### src/rtl/regfile_write_arbiter.sv
// regfile_write_arbiter: shares the register-file write port between core writeback and an aux unit.
// Define REGFILE_ARB_STARVE_GUARD_EN to force an aux grant after STARVE_LIMIT lost cycles; otherwise core has strict priority.
module regfile_write_arbiter #(
   parameter int DATA_W       = 32,
   parameter int ADDR_W       = 5,
   parameter int STARVE_LIMIT = 4
) (
   input  logic              clk,
   input  logic              resetN,
   input  logic              coreValid,
   output logic              coreReady,
   input  logic [ADDR_W-1:0] coreRd,
   input  logic [DATA_W-1:0] coreData,
   input  logic              auxValid,
   output logic              auxReady,
   input  logic [ADDR_W-1:0] auxRd,
   input  logic [DATA_W-1:0] auxData,
   output logic              regWrite,
   output logic [ADDR_W-1:0] rdAddr,
   output logic [DATA_W-1:0] writeData,
   output logic              auxStarved
);
   if (STARVE_LIMIT < 1 || STARVE_LIMIT > 15) begin : g_bad_limit
      $error("STARVE_LIMIT must be in 1..15");
   end
   logic              forced;
   logic              core_xfer;
   logic              aux_xfer;
   logic [ADDR_W-1:0] sel_rd;
   logic [DATA_W-1:0] sel_data;
`ifdef REGFILE_ARB_STARVE_GUARD_EN
   logic [3:0] waitCnt;
   assign forced = auxValid && (waitCnt == 4'(STARVE_LIMIT));
   // Counts consecutive cycles aux was presented but lost, saturating at the limit.
   always_ff @(posedge clk or negedge resetN) begin
      if (!resetN) waitCnt <= '0;
      else if (aux_xfer) waitCnt <= '0;
      else if (auxValid && waitCnt != 4'(STARVE_LIMIT)) waitCnt <= waitCnt + 4'd1;
   end
`else
   assign forced = 1'b0;
`endif
   assign coreReady  = !forced;
   assign auxReady   = forced || (auxValid && !coreValid);
   assign auxStarved = forced;
   assign core_xfer  = coreValid && coreReady;
   assign aux_xfer   = auxValid && auxReady;
   assign sel_rd     = aux_xfer ? auxRd : coreRd;
   assign sel_data   = aux_xfer ? auxData : coreData;
   // Writes to x0 are consumed but never enable the register file.
   always_ff @(posedge clk or negedge resetN) begin
      if (!resetN) begin
         regWrite  <= 1'b0;
         rdAddr    <= '0;
         writeData <= '0;
      end else begin
         regWrite <= (core_xfer || aux_xfer) && (sel_rd != '0);
         if (core_xfer || aux_xfer) begin
            rdAddr    <= sel_rd;
            writeData <= sel_data;
         end
      end
   end
endmodule
### config.mk
export PLATFORM = ihp-sg13g2
export DESIGN_NAME = regfile_write_arbiter
export DESIGN_NICKNAME = d
export VERILOG_FILES = /design/src/rtl/regfile_write_arbiter.sv
export SDC_FILE = /design/constraint.sdc
export NUM_CORES = 1
export LEC_CHECK = 0
export BUFFER_PORTS_ARGS = -buffer_cell sg13g2_buf_2
export CORE_MARGIN = 22
export CORE_UTILIZATION = 47
export DETAILED_ROUTE_END_ITERATION = 12
export GPL_TIMING_DRIVEN = 0
export HOLD_SLACK_MARGIN = 0.05
export PLACE_DENSITY = 0.78
export SYNTH_ARGS = -nofsm -noshare
export SYNTH_HDL_FRONTEND = slang
export SYNTH_SLANG_ARGS = --single-unit
### constraint.sdc
create_clock -name clk -period 0.9 [get_ports clk]
set_clock_uncertainty 0.15 [all_clocks]
set_input_delay 0.09 -clock clk [delete_from_list [all_inputs] [get_ports clk]]
set_output_delay 0.09 -clock clk [all_outputs]
set_load 0.05 [all_outputs]
==> impl_metrics.toml, run 1 <==
[route]
drt-wirelength-per-cell_um = 28.8
routed_wl_um = 12500
firstDrtPassIters = 4
drc_errors = 0
route.vias.total = 2358
antenna_left = 0
viasPerCell = 5.43
initialDrtViolationCount = 167

[timing]
worst_slew_pin_slew_ns = 0.260
finalCriticalPeriod_ns = 0.878
relSlewSlack = 0.896
final-hold-violation-count = 5
slew_viol_final = 0
drv_fanout = 0
hold_ws_ns = -0.111
setup_viol = 0
fin_crit_sh = 0.975
rsz0062_at_grt = "false"
max_freq_mhz = 1140
setup_slack_ns = 0.0221

[global_routing]
grt_pass1_wl_um = 18400
grt_max_degree = 9
grt_usage = 0.0987
antenna_found_initial = 0
grt_pass1_vias = 2456
grt-ovfl-total = 0

[worst_setup_path]
cpMostUsedCell = "buf_16"
end_kind = "flip-flop"
slowest_stage = "dlygate4sd3_1"
slowest_delay_ns = 0.42
crit_arrival_ns = 0.83
start_kind = "input port"
path_max_fanout = 3
crit_type = "input port to flip-flop"
path_cells = "buf_16, buf_16, dlygate4sd3_1, nor2b_2, a21oi_1, o21ai_1"
required_ns = 0.85

[power_and_ir_drop]
ir_worst_vdd_uv = 7260
power_density_nw_per_um2 = 694
p_total_mw = 4.32
p_leak_nw = 157

[yosys]
synth_comb_area_leader = "simple AND/OR/NAND/NOR gates"
syn_area_sq_um = 3660
synth_cell_types = 14
synthMuxAreaShare = 0
ys_ff_latch = 38
synth_largest_type_area_fraction = 0.508
synth_warnings = 1
synth_area_leaders = "dfrbpq_1 (51%), o21ai_1 (9.7%), a21oi_1 (9.2%), nand2_1 (7.5%), nor2b_2 (7.3%)"
yosysTopAreaCell = "dfrbpq_1"
synth_compound_area_frac = 0.188
synth_nets = 291
synth_area_per_cell_sq_um = 17.2
synth_xor_area_frac = 0
synthCells = 213
yosys.area_share.simple = 0.198
seq_area_frac_synth = 0.508

[placed_design]
postPlaceCellArea_sq_um = 4860
hpwl_um = 8350
gp_congestion = 0.573
io_buffers = 114
place_ws_ns = -0.373

[job]
maxCapViolCount = 0

[clock_network]
cts_htree_levels = 3
cts.sinks = 38
cts_hold_buf = 75
cts-root-buf = "buf_4"
clockBufferDepth = 2
clk_pin_slew_ns = 0.04
cts_tree = "built"
cts_made_buffers = 9
clock_latency_ns = 0.22

[final_layout]
drive_gt1_frac = 0.378
syn2layout_area_growth_pct = 69.9
nets = 512
antenna_cells = 0
design_area_sq_um = 6230

[floorplanning]
core_area_sq_um = 7640
dieWidth_um = 132
die_y_um = 132
start_util = 0.480
fp-row-count = 23
die_area_sq_um = 17500
taps = 0
num_io_pins = 119

[outcome]
outcome = "finished, violations left"
violations = "negative hold slack"

[min_path]
worstHoldPathType = "input port to flip-flop"
critical path, delay by kind of cell:
family	cells	cell delay, ns
compound gates	2	0.13
buf+inv	3	0.55
simple gates	1	0.06
synthesized netlist by cell type:
cell type and number:
o21ai_1 39, dfrbpq_1 38, nand2_1 38, a21oi_1 37, nor2b_2 21, nor2b_1 17
buf_2 5, buf_8 5, buf_4 4, buf_16 3, buf_1 2, or4_1 2
tiehi 1, tielo 1
report_power, final:
part / internal, mW / total [mW] / switching [mW]
combinational: 0.541 / 1.10 / 0.559
clock: 0.373 / 0.755 / 0.382
sequential: 2.42 / 2.46 / 0.0453
total: 3.33 / 4.32 / 0.986
layout by cell type, fill, tap and decap left out:
cell type	count
buf_2	121
dlygate4sd3_1	74
o21ai_1	39
nand2_1	38
dfrbpq_1	38
a21oi_1	37
nor2b_2	21
buf_1	20
nor2b_1	17
buf_4	14
buf_8	5
buf_16	3
or4_1	2
inv_1	2
tielo	1
tiehi	1
dlygate4sd2_1	1
per-layer routing:
metal / routed length (um) / track usage / vias up
Metal5: 0 / 0 / -
Metal1: - / - / 1183
Metal3: 5090 / 0.139 / 90
Metal4: 557 / 0.00322 / 0
Metal2: 6860 / 0.270 / 1085
registers in the layout, summed over array words and instances (netlist names):
name,cells
rdAddr,5
regWrite,1
writeData,32
stage by stage:
step / util / setup TNS (ns) / cells
floorplan: - / 0 / 213
global placement: 0.615 / -1.69 / 327
detailed placement: 0.636 / -6.31 / 349
CTS: 0.816 / 0 / 435
global route: 0.815 / 0 / 434
finish: 0.815 / 0 / 434
worst paths after layout:
check                                          start                   endpoint  slack (ns)  depth (start not counted)
setup / recovery                            auxValid   writeData[4]$_DFFE_PN0P_        0.02                          6
hold reg to reg                rdAddr[1]$_DFFE_PN0P_      rdAddr[1]$_DFFE_PN0P_        0.22                          3
max in group asynchronous                     resetN  writeData[16]$_DFFE_PN0P_        0.21                          3
hold / removal                             coreRd[1]      rdAddr[1]$_DFFE_PN0P_       -0.11                          3
setup reg to reg           writeData[16]$_DFFE_PN0P_  writeData[16]$_DFFE_PN0P_        0.14                          3
min in group asynchronous                     resetN  writeData[24]$_DFFE_PN0P_        0.06                          2
timing repair:
| action | CTS | global route |
|---|---|---|
| setup buffers | 0 | 0 |
| pin swaps | 0 | 2 |
| endpoints found under the hold margin | 38 | 6 |
| resized for setup | 3 | 3 |
| setup endpoints to repair | 19 | 7 |
logic make-up (layout without fill, tap and decap cells):
group	after synthesis	after routing
buffers and inverters	19	240
other	2	2
AO/OA/AOI/OAI	76	76
flip-flops	38	38
AND/OR/NAND/NOR	78	78
cell type report:
type	count	area (sq um)
buffer	19	372
clock buffer	9	131
clock inverter	2	10.9
fill	295	1410
multi-input combinational	154	1420
sequential	38	1860
tie	2	14.5
timing repair buffer	210	2420
Note: power is estimated with default switching activity, not from simulation.
==> run 2: changes to the inputs <==
- BUFFER_PORTS_ARGS: -buffer_cell sg13g2_buf_2 -> default
- CORE_UTILIZATION: 47 -> 61
- DONT_BUFFER_PORTS: default -> 1
- PLACE_DENSITY: 0.78 -> 0.76
==> impl_metrics.toml, run 2 (synthesized netlist as in run 1, its figures left out) <==
[outcome]
outcome = "finished, violations left"
violations = "negative hold slack, negative setup slack"

[timing]
slew_viol_final = 0
finalCriticalPeriod_ns = 0.982
max_freq_mhz = 1020
drv_fanout = 0
relSlewSlack = 0.893
rsz0062_at_grt = "true"
finalSetupTns_ns = -0.148
fin_crit_sh = 1.09
hold_ws_ns = -0.190
setup_viol = 5
final-hold-violation-count = 38
worst_slew_pin_slew_ns = 0.268
setup_slack_ns = -0.0820

[floorplanning]
dieWidth_um = 121
fp-row-count = 20
start_util = 0.627
taps = 0
die_y_um = 121
num_io_pins = 119
core_area_sq_um = 5840
die_area_sq_um = 14800

[clock_network]
clockBufferDepth = 2
clk_pin_slew_ns = 0.05
cts_htree_levels = 3
postCtsSetupBuffers = 0
cts_hold_buf = 83
cts_made_buffers = 9
clock_latency_ns = 0.22
cts_tree = "built"
cts.sinks = 38
cts-root-buf = "buf_4"

[final_layout]
syn2layout_area_growth_pct = 46.8
nets = 401
reg.largest.list = "writeData (32), rdAddr (5), regWrite (1)"
final_common_cell = "dlygate4sd3_1"
largest-register = "writeData"
layout_common_cells = "dlygate4sd3_1 (79), o21ai_1 (39), nand2_1 (38)"
fillCellCount = 136
largest_reg_flops = 32
drive_gt1_frac = 0.294
antenna_cells = 0

[worst_setup_path]
crit_arrival_ns = 0.91
r2r_cells = 3
r2r-start = "rdAddr[3]$_DFFE_PN0P_"
slowest_delay_ns = 0.28
r2r_slack_ns = -0.08
r2r-end = "rdAddr[3]$_DFFE_PN0P_"
start_kind = "flip-flop"
slowest_stage = "dfrbpq_2"
crit_type = "flip-flop to flip-flop"
required_ns = 0.83
path_cells = "nor2b_1, a21oi_1, o21ai_1"
end_kind = "flip-flop"
path_max_fanout = 2

[global_routing]
grt_pass1_wl_um = 17800
antenna_found_initial = 0
grt_pass1_vias = 2142
grt-ovfl-total = 0
grt_usage = 0.119
grt_max_degree = 39

[power_and_ir_drop]
ir_worst_vdd_uv = 11400
p_leak_nw = 99.3
p_total_mw = 4.24
seqPwrFrac = 0.660
internal_power_mw = 3.25
p_sw_mw = 0.995
p_clk_frac = 0.185
share_comb_of_total_power = 0.155
power_density_nw_per_um2 = 789
switching_share = 0.234

[route]
drc_errors = 0
highest_layer = "Metal4"
drt-wirelength-per-cell_um = 40.8
route.vias.total = 2221
routed_wl_um = 13200
dr_wl_metal3_um = 5010
firstDrtPassIters = 4
initialDrtViolationCount = 213
wl_metal4_um = 1350
viasPerCell = 6.88
antenna_left = 0
metal2Wirelength_um = 6820

[placed_design]
io_buffers = 0
gp_congestion = 0.611
hpwl_um = 7170

[min_path]
worstHoldPathType = "input port to asynchronous set/reset pin"

[job]
maxCapViolCount = 0
-- run 2: cell count changes in the layout (fill, tap and decap cells not counted) --
cell,change
buf_1,-7
dfrbpq_2,+37
dlygate4sd3_1,+5
nor2b_1,-4
buf_2,-112
dfrbpq_1,-37
dlygate4sd2_1,+3
a21oi_2,+2
nor2b_2,+4
a21oi_1,-2
-- run 2: how the worst max path moves through the flow --
stage / to / cells past startpoint / start
after floorplan: writeData[0]$_DFFE_PN0P_ / 3 / writeData[0]$_DFFE_PN0P_
after global placement: writeData[6]$_DFFE_PN0P_ / 3 / writeData[6]$_DFFE_PN0P_
after detailed placement: writeData[19]$_DFFE_PN0P_ / 7 / auxValid
after CTS: writeData[17]$_DFFE_PN0P_ / 3 / writeData[17]$_DFFE_PN0P_
after global routing: rdAddr[3]$_DFFE_PN0P_ / 3 / rdAddr[3]$_DFFE_PN0P_
final: rdAddr[3]$_DFFE_PN0P_ / 3 / rdAddr[3]$_DFFE_PN0P_
-- run 2: what timing repair did --
item / 4_1_cts / 5_1_grt
endpoints found under the setup margin: 33 / 22
pin swaps: 0 / 6
endpoints found under the hold margin: 76 / 38
resized for setup: 30 / 23
-- run 2: worst max-delay path: cells and delay by family (launching register included) --
kind | cells | cell delay (ns)
and+or+nand+nor | 1 | 0.17
DFF | 1 | 0.28
AOI/OAI and AO/OA | 2 | 0.24
-- run 2: metal layers --
layer,GRT usage,vias up
Metal1,-,957
Metal2,0.342,1095
Metal3,0.152,169
Metal4,0.0103,0
Metal5,0,-
-- run 2: final cells by class --
type | count | area (sq um) | share of cell area
Clock inverter | 2 | 10.9 | 0.00202
Multi-Input combinational cell | 154 | 1440 | 0.268
Timing Repair Buffer | 99 | 1480 | 0.275
Sequential cell | 38 | 1930 | 0.359
Buffer | 19 | 372 | 0.0692
Clock buffer | 9 | 131 | 0.0243
Tie cell | 2 | 14.5 | 0.00270
-- run 2: power by group through the flow --
stage | registers [mW] | clock network [mW] | logic, mW
detailed placement | 2.76 | 0 | 0.367
floorplan | 2.72 | 0 | 0.302
global placement | 2.76 | 0 | 0.334
CTS | 2.77 | 0.766 | 0.598
global route | 2.81 | 0.844 | 0.689
finish | 2.80 | 0.786 | 0.657
-- run 2: metrics by stage --
stage | utilization | hold slack (ns) | area [sq um] | cells | setup WS (ns)
after floorplan | - | 0.0370 | 3660 | 213 | 0.0679
after global placement | 0.627 | 0.0412 | 3660 | 213 | 0.0168
after detailed placement | 0.647 | 0.0455 | 3780 | 229 | -0.437
after CTS | 0.913 | -0.187 | 5330 | 323 | 0.000532
after global routing | 0.920 | -0.199 | 5380 | 323 | -0.112
final | 0.920 | -0.190 | 5380 | 323 | -0.0820
==> run 3: changes to the inputs <==
--- a/config.mk
+++ b/config.mk
@@ -8,3 +8,3 @@
 export CORE_MARGIN = 22
-export CORE_UTILIZATION = 61
+export CORE_UTILIZATION = 51
 export DETAILED_ROUTE_END_ITERATION = 12
@@ -13,3 +13,4 @@
 export HOLD_SLACK_MARGIN = 0.05
-export PLACE_DENSITY = 0.76
+export PLACE_DENSITY = 0.65
+export SKIP_LAST_GASP = 1
 export SYNTH_ARGS = -nofsm -noshare
--- a/constraint.sdc
+++ b/constraint.sdc
@@ -4,2 +4,2 @@
 set_output_delay 0.09 -clock clk [all_outputs]
-set_load 0.05 [all_outputs]
+set_load 0.005 [all_outputs]
==> impl_metrics.toml, run 3 (synthesized netlist as in run 1, its figures left out) <==
[timing]
finalCriticalPeriod_ns = 0.893
finalSetupTns_ns = 0
rsz0062_at_grt = "false"
hold_ws_ns = -0.190
relSlewSlack = 0.903
drv_fanout = 0
max_freq_mhz = 1120
setup_slack_ns = 0.00674
final-hold-violation-count = 38
worst_slew_pin_slew_ns = 0.242
slew_viol_final = 0
fin_crit_sh = 0.993
setup_viol = 0

[floorplanning]
core_area_sq_um = 7030
num_io_pins = 119
taps = 0
start_util = 0.521
die_area_sq_um = 16600
die_y_um = 129
fp-row-count = 22
dieWidth_um = 129

[final_layout]
fin_cells = 324
utilization = 0.753
largest-register = "writeData"
drive_gt1_frac = 0.157
syn2layout_area_growth_pct = 44.5
fillCellCount = 281
largest_reg_flops = 32
design_area_sq_um = 5290
layout_common_cells = "dlygate4sd3_1 (80), o21ai_1 (39), nand2_1 (38), dfrbpq_1 (38), a21oi_1 (37)"
nets = 402
antenna_cells = 0
final_common_cell = "dlygate4sd3_1"
reg.largest.list = "writeData (32), rdAddr (5), regWrite (1)"

[worst_setup_path]
path_max_fanout = 2
slowest_delay_ns = 0.37
crit_arrival_ns = 0.85
required_ns = 0.86
critPathBufInv = 1
path_cells = "dlygate4sd3_1, or4_1, o21ai_1, nand2_1"
crit_type = "input port to flip-flop"
start_kind = "input port"
slowest_stage = "dlygate4sd3_1"
cpLargestDelayFamily = "buffers and inverters"
end_kind = "flip-flop"

[route]
firstDrtPassIters = 4
initialDrtViolationCount = 125
viasPerCell = 6.10
route.vias.total = 1975
drt-wirelength-per-cell_um = 33.5
antenna_left = 0
drc_errors = 0
routed_wl_um = 10900

[power_and_ir_drop]
p_leak_nw = 165
ir_worst_vdd_uv = 7110
power_density_nw_per_um2 = 731
p_total_mw = 3.87

[global_routing]
grt_usage = 0.0898
grt_max_degree = 39
top_usage_layer = "Metal2"
grt_use_metal4 = 0.00263
grt_pass1_vias = 1988
grt-ovfl-total = 0
metal2_usage = 0.252
grt_pass1_wl_um = 15500
grtUsagemetal3 = 0.122
antenna_found_initial = 0

[outcome]
outcome = "finished, violations left"
violations = "negative hold slack"

[clock_network]
clk_pin_slew_ns = 0.04
clock_latency_ns = 0.22
cts_tree = "built"
cts_made_buffers = 9
cts.sinks = 38
clockBufferDepth = 2
cts-root-buf = "buf_4"
postCtsSetupBuffers = 0
cts_htree_levels = 3

[min_path]
worstHoldPathType = "input port to asynchronous set/reset pin"

[placed_design]
gp_congestion = 0.570
io_buffers = 0
place_ws_ns = -0.372
post-place-cells = 229
postPlaceCellArea_sq_um = 3780
hpwl_um = 7310

[job]
maxCapViolCount = 0
[run 3: changes by cell type in the layout (fill, tap and decap cells not counted)]
cell / before / now
a21oi_1: 35 / 37
nor2b_1: 13 / 17
nor2b_2: 25 / 21
dfrbpq_1: 1 / 38
dlygate4sd3_1: 79 / 80
buf_1: 13 / 14
buf_4: 14 / 13
a21oi_2: 2 / 0
dfrbpq_2: 37 / 0
[run 3: final cells by class]
cell class / count / area [sq um] / area share
clock inverters: 2 / 10.9 / 0.00206
plain buffers: 19 / 372 / 0.0703
multi-input cells: 154 / 1420 / 0.267
tie cells: 2 / 14.5 / 0.00274
flip-flops and latches: 38 / 1860 / 0.352
repair buffers: 100 / 1490 / 0.281
clock buffers: 9 / 131 / 0.0247
[run 3: worst paths after layout]
kind	start	end	slack, ns	depth (start not counted)
max	coreRd[1]	regWrite$_DFF_PN0_	0.007	4
min	resetN	writeData[7]$_DFFE_PN0P_	-0.19	0
max reg2reg	rdAddr[1]$_DFFE_PN0P_	rdAddr[1]$_DFFE_PN0P_	0.08	3
min reg2reg	writeData[20]$_DFFE_PN0P_	writeData[20]$_DFFE_PN0P_	0.26	3
max in group asynchronous	resetN	writeData[14]$_DFFE_PN0P_	0.76	0
min in group clk	coreRd[3]	rdAddr[3]$_DFFE_PN0P_	0.07	3
[run 3: per-layer routing]
layer	routed length [um]	share of wire
Metal3	4370	0.40
Metal2	6120	0.56
Metal4	369	0.034
Metal5	0	0
[run 3: timing repair]
item                                   CTS  global route
resized for setup                        2             6
setup endpoints to repair               18            19
pin swaps                                0             5
hold buffers                            83             1
endpoints found under the hold margin   76            39
[run 3: power by group]
part	internal (mW)	switching, mW
combinational	0.397	0.205
clock	0.373	0.394
sequential	2.42	0.0775
total	3.19	0.677
